**src/rtl/imm_ext_if.sv**
```systemverilog
// ----------------------------------------------------------------------------
// imm_ext_if : decode-side and operand-side handshake bundle for imm_ext_unit
// Rev 1.0    : initial release
// ----------------------------------------------------------------------------
`default_nettype none

interface imm_ext_if #(
   parameter int IN_W  = 15,
   parameter int OUT_W = 32
);
   logic             flush;
   logic             in_valid;
   logic             in_ready;
   logic [IN_W-1:0]  in_imm;
   logic [2:0]       in_mode;
   logic             out_valid;
   logic             out_ready;
   logic [OUT_W-1:0] out_data;
   logic             out_err;
   logic             prefix_pending;

   // Environment side: decode stage and operand-mux consumer.
   modport master (
      output flush, in_valid, in_imm, in_mode, out_ready,
      input  in_ready, out_valid, out_data, out_err, prefix_pending
   );

   // Unit side.
   modport slave (
      input  flush, in_valid, in_imm, in_mode, out_ready,
      output in_ready, out_valid, out_data, out_err, prefix_pending
   );
endinterface

`default_nettype wire

```
**src/rtl/imm_ext_unit.sv**
```systemverilog
// ----------------------------------------------------------------------------
// imm_ext_unit : registered immediate extender (ZEXT/SEXT/UPPER/BRANCH/PREFIX)
// Rev 1.0      : initial release
// ----------------------------------------------------------------------------
`default_nettype none

module imm_ext_unit #(
   parameter int IN_W  = 15,
   parameter int OUT_W = 32,
   parameter int SHAMT = 2
) (
   input  logic     clk,
   input  logic     reset,
   imm_ext_if.slave bus
);

   localparam logic [2:0] c_MODE_ZEXT   = 3'd0;
   localparam logic [2:0] c_MODE_SEXT   = 3'd1;
   localparam logic [2:0] c_MODE_UPPER  = 3'd2;
   localparam logic [2:0] c_MODE_BRANCH = 3'd3;
   localparam logic [2:0] c_MODE_PREFIX = 3'd4;

   localparam logic [OUT_W-1:0] c_ONES   = '1;
   localparam logic [OUT_W-1:0] c_MASK_S = c_ONES >> (OUT_W - IN_W);
   localparam logic [OUT_W-1:0] c_MASK_D = c_ONES >> (OUT_W - 2*IN_W);

   typedef enum logic [0:0] {
      S_NOPFX   = 1'b0,
      S_HAVEPFX = 1'b1
   } state_t;

   state_t           r_state;
   logic [IN_W-1:0]  r_prefix;
   logic             r_prefix_pending;
   logic             r_out_valid;
   logic [OUT_W-1:0] r_out_data;
   logic             r_out_err;

   logic             w_in_ready;
   logic             w_accept;
   logic             w_have;
   logic             w_sign;
   logic [OUT_W-1:0] w_mask;
   logic [OUT_W-1:0] w_zext;
   logic [OUT_W-1:0] w_sext;
   logic [OUT_W-1:0] w_upper;
   logic [OUT_W-1:0] w_branch;
   logic [OUT_W-1:0] w_next_data;
   logic             w_next_err;

   assign w_in_ready = !bus.flush && (!r_out_valid || bus.out_ready);
   assign w_accept   = bus.in_valid && w_in_ready;
   assign w_have     = (r_state == S_HAVEPFX);

   // Effective operand is {prefix, imm} when a prefix is held, else imm alone.
   always_comb begin
      w_zext = OUT_W'(bus.in_imm);
      w_sign = bus.in_imm[IN_W-1];
      w_mask = c_MASK_S;
      if (w_have) begin
         w_zext = (OUT_W'(r_prefix) << IN_W) | OUT_W'(bus.in_imm);
         w_sign = r_prefix[IN_W-1];
         w_mask = c_MASK_D;
      end
      w_sext   = w_sign ? (w_zext | ~w_mask) : w_zext;
      w_upper  = OUT_W'(bus.in_imm) << (OUT_W - IN_W);
      w_branch = w_sext << SHAMT;
   end

   always_comb begin
      w_next_data = '0;
      w_next_err  = 1'b0;
      case (bus.in_mode)
         c_MODE_ZEXT:   w_next_data = w_zext;
         c_MODE_SEXT:   w_next_data = w_sext;
         c_MODE_UPPER:  w_next_data = w_upper;
         c_MODE_BRANCH: w_next_data = w_branch;
         c_MODE_PREFIX: w_next_data = '0;
         default:       w_next_err  = 1'b1;
      endcase
   end

   always_ff @(posedge clk) begin
      if (reset) begin
         r_state          <= S_NOPFX;
         r_prefix         <= '0;
         r_prefix_pending <= 1'b0;
         r_out_valid      <= 1'b0;
         r_out_data       <= '0;
         r_out_err        <= 1'b0;
      end else if (bus.flush) begin
         r_state          <= S_NOPFX;
         r_prefix_pending <= 1'b0;
         r_out_valid      <= 1'b0;
      end else begin
         // Drain first; a same-cycle load below overrides it with no bubble.
         if (r_out_valid && bus.out_ready) begin
            r_out_valid <= 1'b0;
         end
         if (w_accept) begin
            if (bus.in_mode == c_MODE_PREFIX) begin
               r_state          <= S_HAVEPFX;
               r_prefix         <= bus.in_imm;
               r_prefix_pending <= 1'b1;
            end else begin
               r_state          <= S_NOPFX;
               r_prefix_pending <= 1'b0;
               r_out_valid      <= 1'b1;
               r_out_data       <= w_next_data;
               r_out_err        <= w_next_err;
            end
         end
      end
   end

   assign bus.in_ready       = w_in_ready;
   assign bus.out_valid      = r_out_valid;
   assign bus.out_data       = r_out_data;
   assign bus.out_err        = r_out_err;
   assign bus.prefix_pending = r_prefix_pending;

endmodule

`default_nettype wire
```
**src/flat_wrapper.sv**
```systemverilog
// flat-port wrapper written by rule: the top's interface ports become plain ports
module imm_ext_unit_flat 
#(
   parameter int IN_W  = 15,
   parameter int OUT_W = 32,
   parameter int SHAMT = 2
)
  (clk, reset, bus_flush, bus_in_valid, bus_in_imm, bus_in_mode, bus_out_ready, bus_in_ready, bus_out_valid, bus_out_data, bus_out_err, bus_prefix_pending);
  imm_ext_if #(.IN_W(IN_W), .OUT_W(OUT_W)) bus_i ();
  input  logic clk;
  input  logic reset;
  input wire logic [$bits(bus_i.flush)-1:0] bus_flush;
  input wire logic [$bits(bus_i.in_valid)-1:0] bus_in_valid;
  input wire logic [$bits(bus_i.in_imm)-1:0] bus_in_imm;
  input wire logic [$bits(bus_i.in_mode)-1:0] bus_in_mode;
  input wire logic [$bits(bus_i.out_ready)-1:0] bus_out_ready;
  output wire logic [$bits(bus_i.in_ready)-1:0] bus_in_ready;
  output wire logic [$bits(bus_i.out_valid)-1:0] bus_out_valid;
  output wire logic [$bits(bus_i.out_data)-1:0] bus_out_data;
  output wire logic [$bits(bus_i.out_err)-1:0] bus_out_err;
  output wire logic [$bits(bus_i.prefix_pending)-1:0] bus_prefix_pending;
  assign bus_i.flush = bus_flush;
  assign bus_i.in_valid = bus_in_valid;
  assign bus_i.in_imm = bus_in_imm;
  assign bus_i.in_mode = bus_in_mode;
  assign bus_i.out_ready = bus_out_ready;
  assign bus_in_ready = bus_i.in_ready;
  assign bus_out_valid = bus_i.out_valid;
  assign bus_out_data = bus_i.out_data;
  assign bus_out_err = bus_i.out_err;
  assign bus_prefix_pending = bus_i.prefix_pending;
  imm_ext_unit #(.IN_W(IN_W), .OUT_W(OUT_W), .SHAMT(SHAMT)) u_core (.clk(clk), .reset(reset), .bus(bus_i));
endmodule
```
**config.mk**
```make
export PLATFORM = ihp-sg13g2
export DESIGN_NAME = imm_ext_unit_flat
export DESIGN_NICKNAME = d
export VERILOG_FILES = /design/src/rtl/imm_ext_if.sv /design/src/rtl/imm_ext_unit.sv /design/src/flat_wrapper.sv
export SDC_FILE = /design/constraint.sdc
export NUM_CORES = 1
export LEC_CHECK = 0
export BUFFER_PORTS_ARGS = -buffer_cell sg13g2_buf_2
export CAP_MARGIN = 30
export CORE_ASPECT_RATIO = 1.2
export CORE_MARGIN = 24
export CORE_UTILIZATION = 30
export DETAILED_ROUTE_END_ITERATION = 6
export SLEW_MARGIN = 20
export SYNTH_ARGS = -nofsm -noshare
export SYNTH_HDL_FRONTEND = slang
export SYNTH_SLANG_ARGS = --single-unit
```
**constraint.sdc**
```tcl
create_clock -name clk -period 1.3 [get_ports clk]
set_input_delay 0.13 -clock clk [delete_from_list [all_inputs] [get_ports clk]]
set_output_delay 0.13 -clock clk [all_outputs]
set_load 0.01 [all_outputs]
```
Yosys cells after proc, flatten, opt, wreduce, memory -nomap -nowiden
Index checks and enable logic that the tools add are counted.

Register bits: 50. Output and inout port bits: 36. Logic and storage cells: 35. Input port bits: 23.

Bitwise gates (word level): 5. Equal/unequal tests: 4. Reduce and logical (&&, ||, !) cells: 11. Muxes and demuxes: 10.

Operators with widths (number): one-hot mux 32 bit (4 select lines) (1); two-way mux 32 bit (2); NOT 32 bit (1); bitwise OR 32 bit (1); two-way mux 30 bit (1); bitwise OR 30 x 15 -> 30 bit (1); == test 3 x 2 -> 1 bit (second input constant) (2); two-way mux 1 bit (6); AND reduction 3 bit (2); OR reduction 5 bit (1); == test 3 x 1 -> 1 bit (second input constant) (1); == test 3 bit (second input constant) (1); logical AND 1 bit (3); logical NOT 3 bit (1); logical NOT 1 bit (2); NOT 1 bit (2); OR reduction 2 bit (1); logical OR 1 bit (1).

Longest topological paths before layout
Gate-level depths: netlist of the first run.

Depth in word-level cells: 5. Mapped depth: 7. Gate-level depth less buffers: 4.

Worst setup path before layout of the first run
Ideal clock, no wire load.

Path type: register to register. Start point: register u_core.r_out_valid (netlist: u_core.bus.out_valid). End point: register u_core.r_out_data[23] (netlist: u_core.bus.out_data[23]). Path buffers: 1. Cell stages (with the launch flop): 6. Clock period less this slack: 1.003 ns. Data arrival time: 0.865 ns. Path slack: 0.297 ns. Setup time: 0.139 ns. Required time: 1.161 ns. Cells stage by stage: dfrbpq_1 -> nor2b_1 -> nor3_2 -> nand2_2 -> buf_1 -> a221oi_1.

Word-level cells in the longest chain between the ends: 5.

RTL lines: start, declared (line imm_ext_unit.sv:35) `logic r_out_valid;`; start signal, assigned (line imm_ext_unit.sv:88) `r_out_valid <= 1'b0;`; start signal, assigned (line imm_ext_unit.sv:94) `r_out_valid <= 1'b0;`; start signal, assigned (line imm_ext_unit.sv:98) `r_out_valid <= 1'b0;`; logical NOT 1 bit (line imm_ext_unit.sv:51) `assign w_in_ready = !bus.flush && (!r_out_valid || bus.out_ready);`; logical OR 1 bit (line imm_ext_unit.sv:51); logical AND 1 bit (line imm_ext_unit.sv:51); logical AND 1 bit (line imm_ext_unit.sv:52) `assign w_accept = bus.in_valid && w_in_ready;`; AND reduction 3 bit (no line); end signal, assigned (line imm_ext_unit.sv:109) `r_out_data <= w_next_data;`; end, declared (line imm_ext_unit.sv:36) `logic [OUT_W-1:0] r_out_data;`.

No other way between the ends. A chain may end at the register's enable or synchronous reset.

Worst setup path in the final report of the first run
Start point: register u_core.r_state. End point: register u_core.r_out_data[20] (netlist: u_core.bus.out_data[20]).

Word-level cells in the longest chain between the ends: 5. Elaborated cells between the ends (all ways): 7.

RTL lines: start, declared (line imm_ext_unit.sv:32) `state_t r_state;`; start signal, assigned (line imm_ext_unit.sv:85) `r_state <= S_NOPFX;`; start signal, assigned (line imm_ext_unit.sv:92) `r_state <= S_NOPFX;`; start signal, assigned (line imm_ext_unit.sv:102) `r_state <= S_HAVEPFX;`; two-way mux 30 bit (line imm_ext_unit.sv:60) `if (w_have) begin`; NOT 32 bit (line imm_ext_unit.sv:65) `w_sext = w_sign ? (w_zext | ~w_mask) : w_zext;`; bitwise OR 32 bit (line imm_ext_unit.sv:65); two-way mux 32 bit (line imm_ext_unit.sv:65); one-hot mux 32 bit (4 select lines) * (line imm_ext_unit.sv:73) `case (bus.in_mode)`.

Every way passes the cells marked *; elsewhere a longest branch is shown, timed or not.

==> run metrics, run 1 <==
Worst Tran Pin Value 0.274 ns; final wirelength 12,400 µm; Min-Delay Path Depth 2; startpoint types flip-flop; Total Nets Final 500; Global Route Usage Sum 0.0545; Die H 190 µm; crit end category flip-flop; clock slew at reported path FFs 0.05 ns; diode count 0; crit-path most repeated cell a221oi_1; Final TNS setup 0 ns; WL/cell 25.9 µm; DR pass1 iterations 4; kind of critical path reg -> reg; chip width 166 µm; CP max FO 8; Leakage Power 624 nW; min-delay src reset; Hold EP u_core.bus.out_data[17]$_SDFFE_PP0P_; Filler cells 1,088; Tapcells 0; H-Tree Depth 3; crit-path cells nand2b_1 -> nor2_2 -> buf_1 -> a221oi_1 -> a221oi_1; Yosys cell types 27; Reg-to-Reg End u_core.bus.out_data[20]$_SDFFE_PP0P_; Final Max Tran Viols 0; crit share post-route 0.876; CTS tree built; initial antenna violation count 0; Final Wtd Congestion 0.500; first-pass GRT wire length 19,600 µm; sequential area share after synthesis 0.485; Reg area 2450 µm²; RSZ-0062 raised after global routing false; multi-input combinational cell area 2120 µm²; HPWL after DPL 10,300 µm; I/O pin cnt 59; Final ANT Viol Nets 0; most common cell after layout, fill and taps aside buf_2; clk_skew 0.00562 ns; Fin. Hold Viols 0; max-fanout violation count 0; ratio of cells with drive above 1 in the final layout 0.162; grt ovf 0; IO buf count 58; crit path DAT 1.23 ns; utilization after layout 0.389; num rows 36; Max VDD drop 5120 µV; mapped cell area 5050 µm²; Yosys warnings 1; max-cap violations 0; Mean Syn Cell Area 14.9 µm²; CTS Buffer Depth 2; most frequent cells in the layout buf_2, dfrbpq_1, tiehi; final setup vio count 0; Achievable Freq 878 MHz; Crit-path slowest cell dfrbpq_1; Required @ worst endpoint 1.39 ns; clock tree root buffer cell buf_4; Die ar. 31,600 µm²; Area growth, synth to finish 23.7%; number of cells produced by synthesis 340; CP peak stage delay 0.26 ns; status completed; normalized max-slew margin 0.891; post-CTS resize count 0; TritonCTS Buffers 9; drt first-iter violations 188; clk sinks 50; flop2flop setup slack 0.16 ns; minimum clock period 1.14 ns; reg2reg path depth 5; postcts setup bufs 0; Hold Path Class in -> reg; routed vias 2,765; Reg2Reg Launch Point u_core.r_state$_SDFFE_PP0P_; largest net degree at the start of global routing 9; starting density of the core 0.314; number of global-route vias before repair 2,875; hold buffer count at CTS 0; Synth Register Bits 50; Cell Pwr Density 501 nW/µm²; Clock Latency Late Sink 0.24 ns; DRC Markers 0; Vias/cell 5.75; core area 16,100 µm²; total power 3.13 mW
==> area by class of cell <==
class                   instances  area share
clock buffers                   9      0.0209
clock inverters                 6     0.00523
inverters                      41      0.0357
multi-input cells             216       0.339
flip-flops and latches         50       0.392
tie cells                      50      0.0581
repair buffers                109       0.149
==> power breakdown <==
group	switching, mW	internal, mW	total [mW]
logic	0.204	0.126	0.331
clock network	0.354	0.269	0.623
registers	0.0211	2.15	2.17
==> state kept, by name (all words and copies together), names as in the netlist <==
name / flops
u_core.bus.out_data: 32
u_core.bus.out_err: 1
u_core.bus.out_valid: 1
u_core.r_prefix: 15
u_core.r_state: 1
==> metrics by stage <==
| step | setup slack (ns) | hold WS (ns) | cell area [µm²] | cells |
|---|---|---|---|---|
| after floorplan | 0.297 | 0.239 | 5410 | 389 |
| after global placement | 0.158 | 0.285 | 6080 | 466 |
| after detailed placement | 0.150 | 0.286 | 6080 | 466 |
| after CTS | 0.174 | 0.0591 | 6250 | 481 |
| after global routing | 0.0588 | 0.0493 | 6250 | 481 |
| final | 0.162 | 0.0664 | 6250 | 481 |
==> critical path: cells and delay by family (launching register included) <==
family	cells	cell delay, ns
compound gates	2	0.27
buf+inv	1	0.18
flops	1	0.26
simple gates	2	0.28
==> per-layer routing <==
layer	GRT usage	vias to the layer above	routed length, µm
Metal5	0	-	0
Metal4	0.000848	0	515
Metal3	0.0827	79	5180
Metal2	0.141	1227	6740
Metal1	-	1459	-
==> cells by family after synthesis <==
| family | Yosys count | synth area share |
|---|---|---|
| AO/OA/AOI/OAI | 89 | 0.189 |
| buffers and inverters | 73 | 0.0941 |
| flip-flops | 50 | 0.485 |
| multiplexers | 2 | 0.00719 |
| other | 1 | 0.00144 |
| AND/OR/NAND/NOR | 125 | 0.223 |
==> cell usage after synthesis <==
library cell	number	share of area
a21oi_1	41	0.074
nor2_1	31	0.045
and3_1	1	0.0025
buf_2	7	0.013
or2_1	2	0.0036
nand2b_1	5	0.0090
buf_1	24	0.034
o21ai_1	19	0.034
nand2_2	1	0.0022
or3_1	1	0.0025
nand2_1	10	0.014
inv_1	41	0.044
tiehi	1	0.0014
a221oi_1	26	0.075
nor3_2	2	0.0065
nor3_1	28	0.050
buf_4	1	0.0029
nor2_2	1	0.0022
and2_1	4	0.0072
nor4_1	16	0.034
a21o_1	1	0.0025
nand3b_1	3	0.0075
nand3_1	18	0.032
dfrbpq_1	50	0.49
nor2b_1	2	0.0036
a22oi_1	2	0.0043
mux2_1	2	0.0072
==> worst max-delay path by stage <==
stage                                          startpoint  cells past startpoint  slack, ns                                   end
after floorplan           u_core.bus.out_valid$_SDFF_PP0_                      5       0.30  u_core.bus.out_data[23]$_SDFFE_PP0P_
final                         u_core.r_state$_SDFFE_PP0P_                      5       0.16  u_core.bus.out_data[20]$_SDFFE_PP0P_
after CTS                 u_core.bus.out_valid$_SDFF_PP0_                      7       0.17       u_core.r_prefix[8]$_SDFFE_PP0P_
after global routing      u_core.bus.out_valid$_SDFF_PP0_                      7       0.06       u_core.r_prefix[8]$_SDFFE_PP0P_
after detailed placement                   bus_in_mode[0]                      7       0.15       u_core.r_prefix[6]$_SDFFE_PP0P_
after global placement                     bus_in_mode[1]                      7       0.16       u_core.r_prefix[6]$_SDFFE_PP0P_
No activity file was read; power rests on OpenSTA's default activity.
==> run 2: changes to the inputs <==
--- a/config.mk
+++ b/config.mk
@@ -10,6 +10,7 @@
 export CORE_ASPECT_RATIO = 1.2
 export CORE_MARGIN = 24
 export CORE_UTILIZATION = 30
+export CTS_BUF_LIST = sg13g2_buf_8
 export DETAILED_ROUTE_END_ITERATION = 6
 export SLEW_MARGIN = 20
 export SYNTH_ARGS = -nofsm -noshare
==> run metrics, run 2 (synthesis results as in run 1) <==
status completed; I/O pin cnt 59 (unchanged); starting density of the core 0.314 (unchanged); post-CTS resize count 0 (unchanged); DR WL Metal3 5200 µm (+0.48%); Die ar. 31,600 µm² (unchanged); clk sinks 50 (unchanged); crit path DAT 1.16 ns (-0.07 ns); clk_skew 0.00541 ns (-0.000216 ns); Final Wtd Congestion 0.500 (unchanged); Required @ worst endpoint 1.33 ns (-0.06 ns); crit end category flip-flop; startpoint types flip-flop; diode count 0 (unchanged); core area 16,100 µm² (unchanged); Hold Path Class in -> reg; clock slew at reported path FFs 0.03 ns (-0.02 ns); WL/cell 25.8 µm (about the same); final wirelength 12,400 µm (about the same); grt ovf 0 (unchanged); Fin. Hold Viols 0 (unchanged); Area growth, synth to finish 25.3%; Cell Pwr Density 543 nW/µm² (+8.5%); Worst Tran Pin Value 0.260 ns (-0.0133 ns); Tapcells 0 (unchanged); H-Tree Depth 3 (unchanged); kind of critical path reg -> reg; RSZ-0062 raised after global routing false; Clock Latency Late Sink 0.18 ns (-0.06 ns); initial antenna violation count 0 (unchanged); max-cap violations 0 (unchanged); DR pass1 iterations 4 (unchanged); routed vias 2,817 (+1.9%); Final ANT Viol Nets 0 (unchanged); first-pass GRT wire length 19,600 µm (unchanged); max-fanout violation count 0 (unchanged); drt first-iter violations 188 (unchanged); Total Nets Final 500 (unchanged); Hold Slack 0.131 ns (+0.0645 ns); ratio of cells with drive above 1 in the final layout 0.162 (unchanged); IO buf count 58 (unchanged); normalized max-slew margin 0.896 (+0.00531); num rows 36 (unchanged); chip width 166 µm (unchanged); Achievable Freq 884 MHz (+0.64%); Final Max Tran Viols 0 (unchanged); Largest register FFs 32 (unchanged); CP max FO 8 (unchanged); Leakage Power 622 nW (-0.31%); HPWL after DPL 10,300 µm (unchanged); most common cell after layout, fill and taps aside buf_2; Global Route Usage Sum 0.0545 (unchanged); TritonCTS Buffers 9 (unchanged); crit share post-route 0.870 (-0.00557); minimum clock period 1.13 ns (-0.00724 ns); DRT Metal2 WL 6570 µm (-2.6%); largest net degree at the start of global routing 9 (unchanged); Vias/cell 5.86 (+1.9%); final setup vio count 0 (unchanged); hold buffer count at CTS 0 (unchanged); DRC Markers 0 (unchanged); CTS Buffer Depth 2 (unchanged); clock tree root buffer cell buf_8; postcts setup bufs 0 (unchanged); Max VDD drop 8640 µV (+69%); number of global-route vias before repair 2,870 (-0.17%); Final TNS setup 0 ns (unchanged); WL Metal4 659 µm (+28%); Die H 190 µm (unchanged); CTS tree built; top sig layer Metal4; most frequent cells in the layout buf_2, dfrbpq_1, tiehi
## run 2: worst paths after layout
path,startpoint,to,slack [ns],cells past startpoint
worst min-delay path,reset,u_core.bus.out_data[17]$_SDFFE_PP0P_,0.13,2
worst max register to register,u_core.r_state$_SDFFE_PP0P_,u_core.bus.out_data[20]$_SDFFE_PP0P_,0.17,5
worst min register to register,u_core.bus.out_data[15]$_SDFFE_PP0P_,u_core.bus.out_data[15]$_SDFFE_PP0P_,0.29,2
worst max-delay path,u_core.r_state$_SDFFE_PP0P_,u_core.bus.out_data[20]$_SDFFE_PP0P_,0.17,5
## run 2: layer usage
| metal | vias up | track usage |
|---|---|---|
| Metal1 | 1462 | - |
| Metal2 | 1263 | 0.142 |
| Metal3 | 92 | 0.0827 |
| Metal4 | 0 | 0 |
| Metal5 | - | 0 |
## run 2: area by class of cell
cell class,count,area (µm²)
flip-flops and latches,50,2450
repair buffers,109,929
fillers,1081,9740
clock buffers,9,212
inverters,41,223
tie cells,50,363
multi-input cells,216,2120
clock inverters,6,32.7
## run 2: metrics by stage
stage	util	std cells	cell area (µm²)	worst slack [ns]	power [mW]
final	0.394	481	6330	0.169	3.44
after floorplan	-	389	5410	0.297	2.38
after global placement	0.379	466	6080	0.158	2.53
after CTS	0.394	481	6330	0.178	3.47
after global routing	0.394	481	6330	0.0676	3.57
after detailed placement	0.379	466	6080	0.150	2.54
## run 2: worst max-delay path: stages (launching register included)
cell and delay, ns:
dfrbpq_1 0.25, nand2b_1 0.18, nor2_2 0.10, buf_1 0.18, a221oi_1 0.11, a221oi_1 0.16
## run 2: where the power goes
group / internal (mW) / total, mW / switching (mW)
sequential: 2.16 / 2.18 / 0.0212
combinational: 0.126 / 0.330 / 0.204
clock: 0.523 / 0.923 / 0.399
total: 2.81 / 3.44 / 0.624
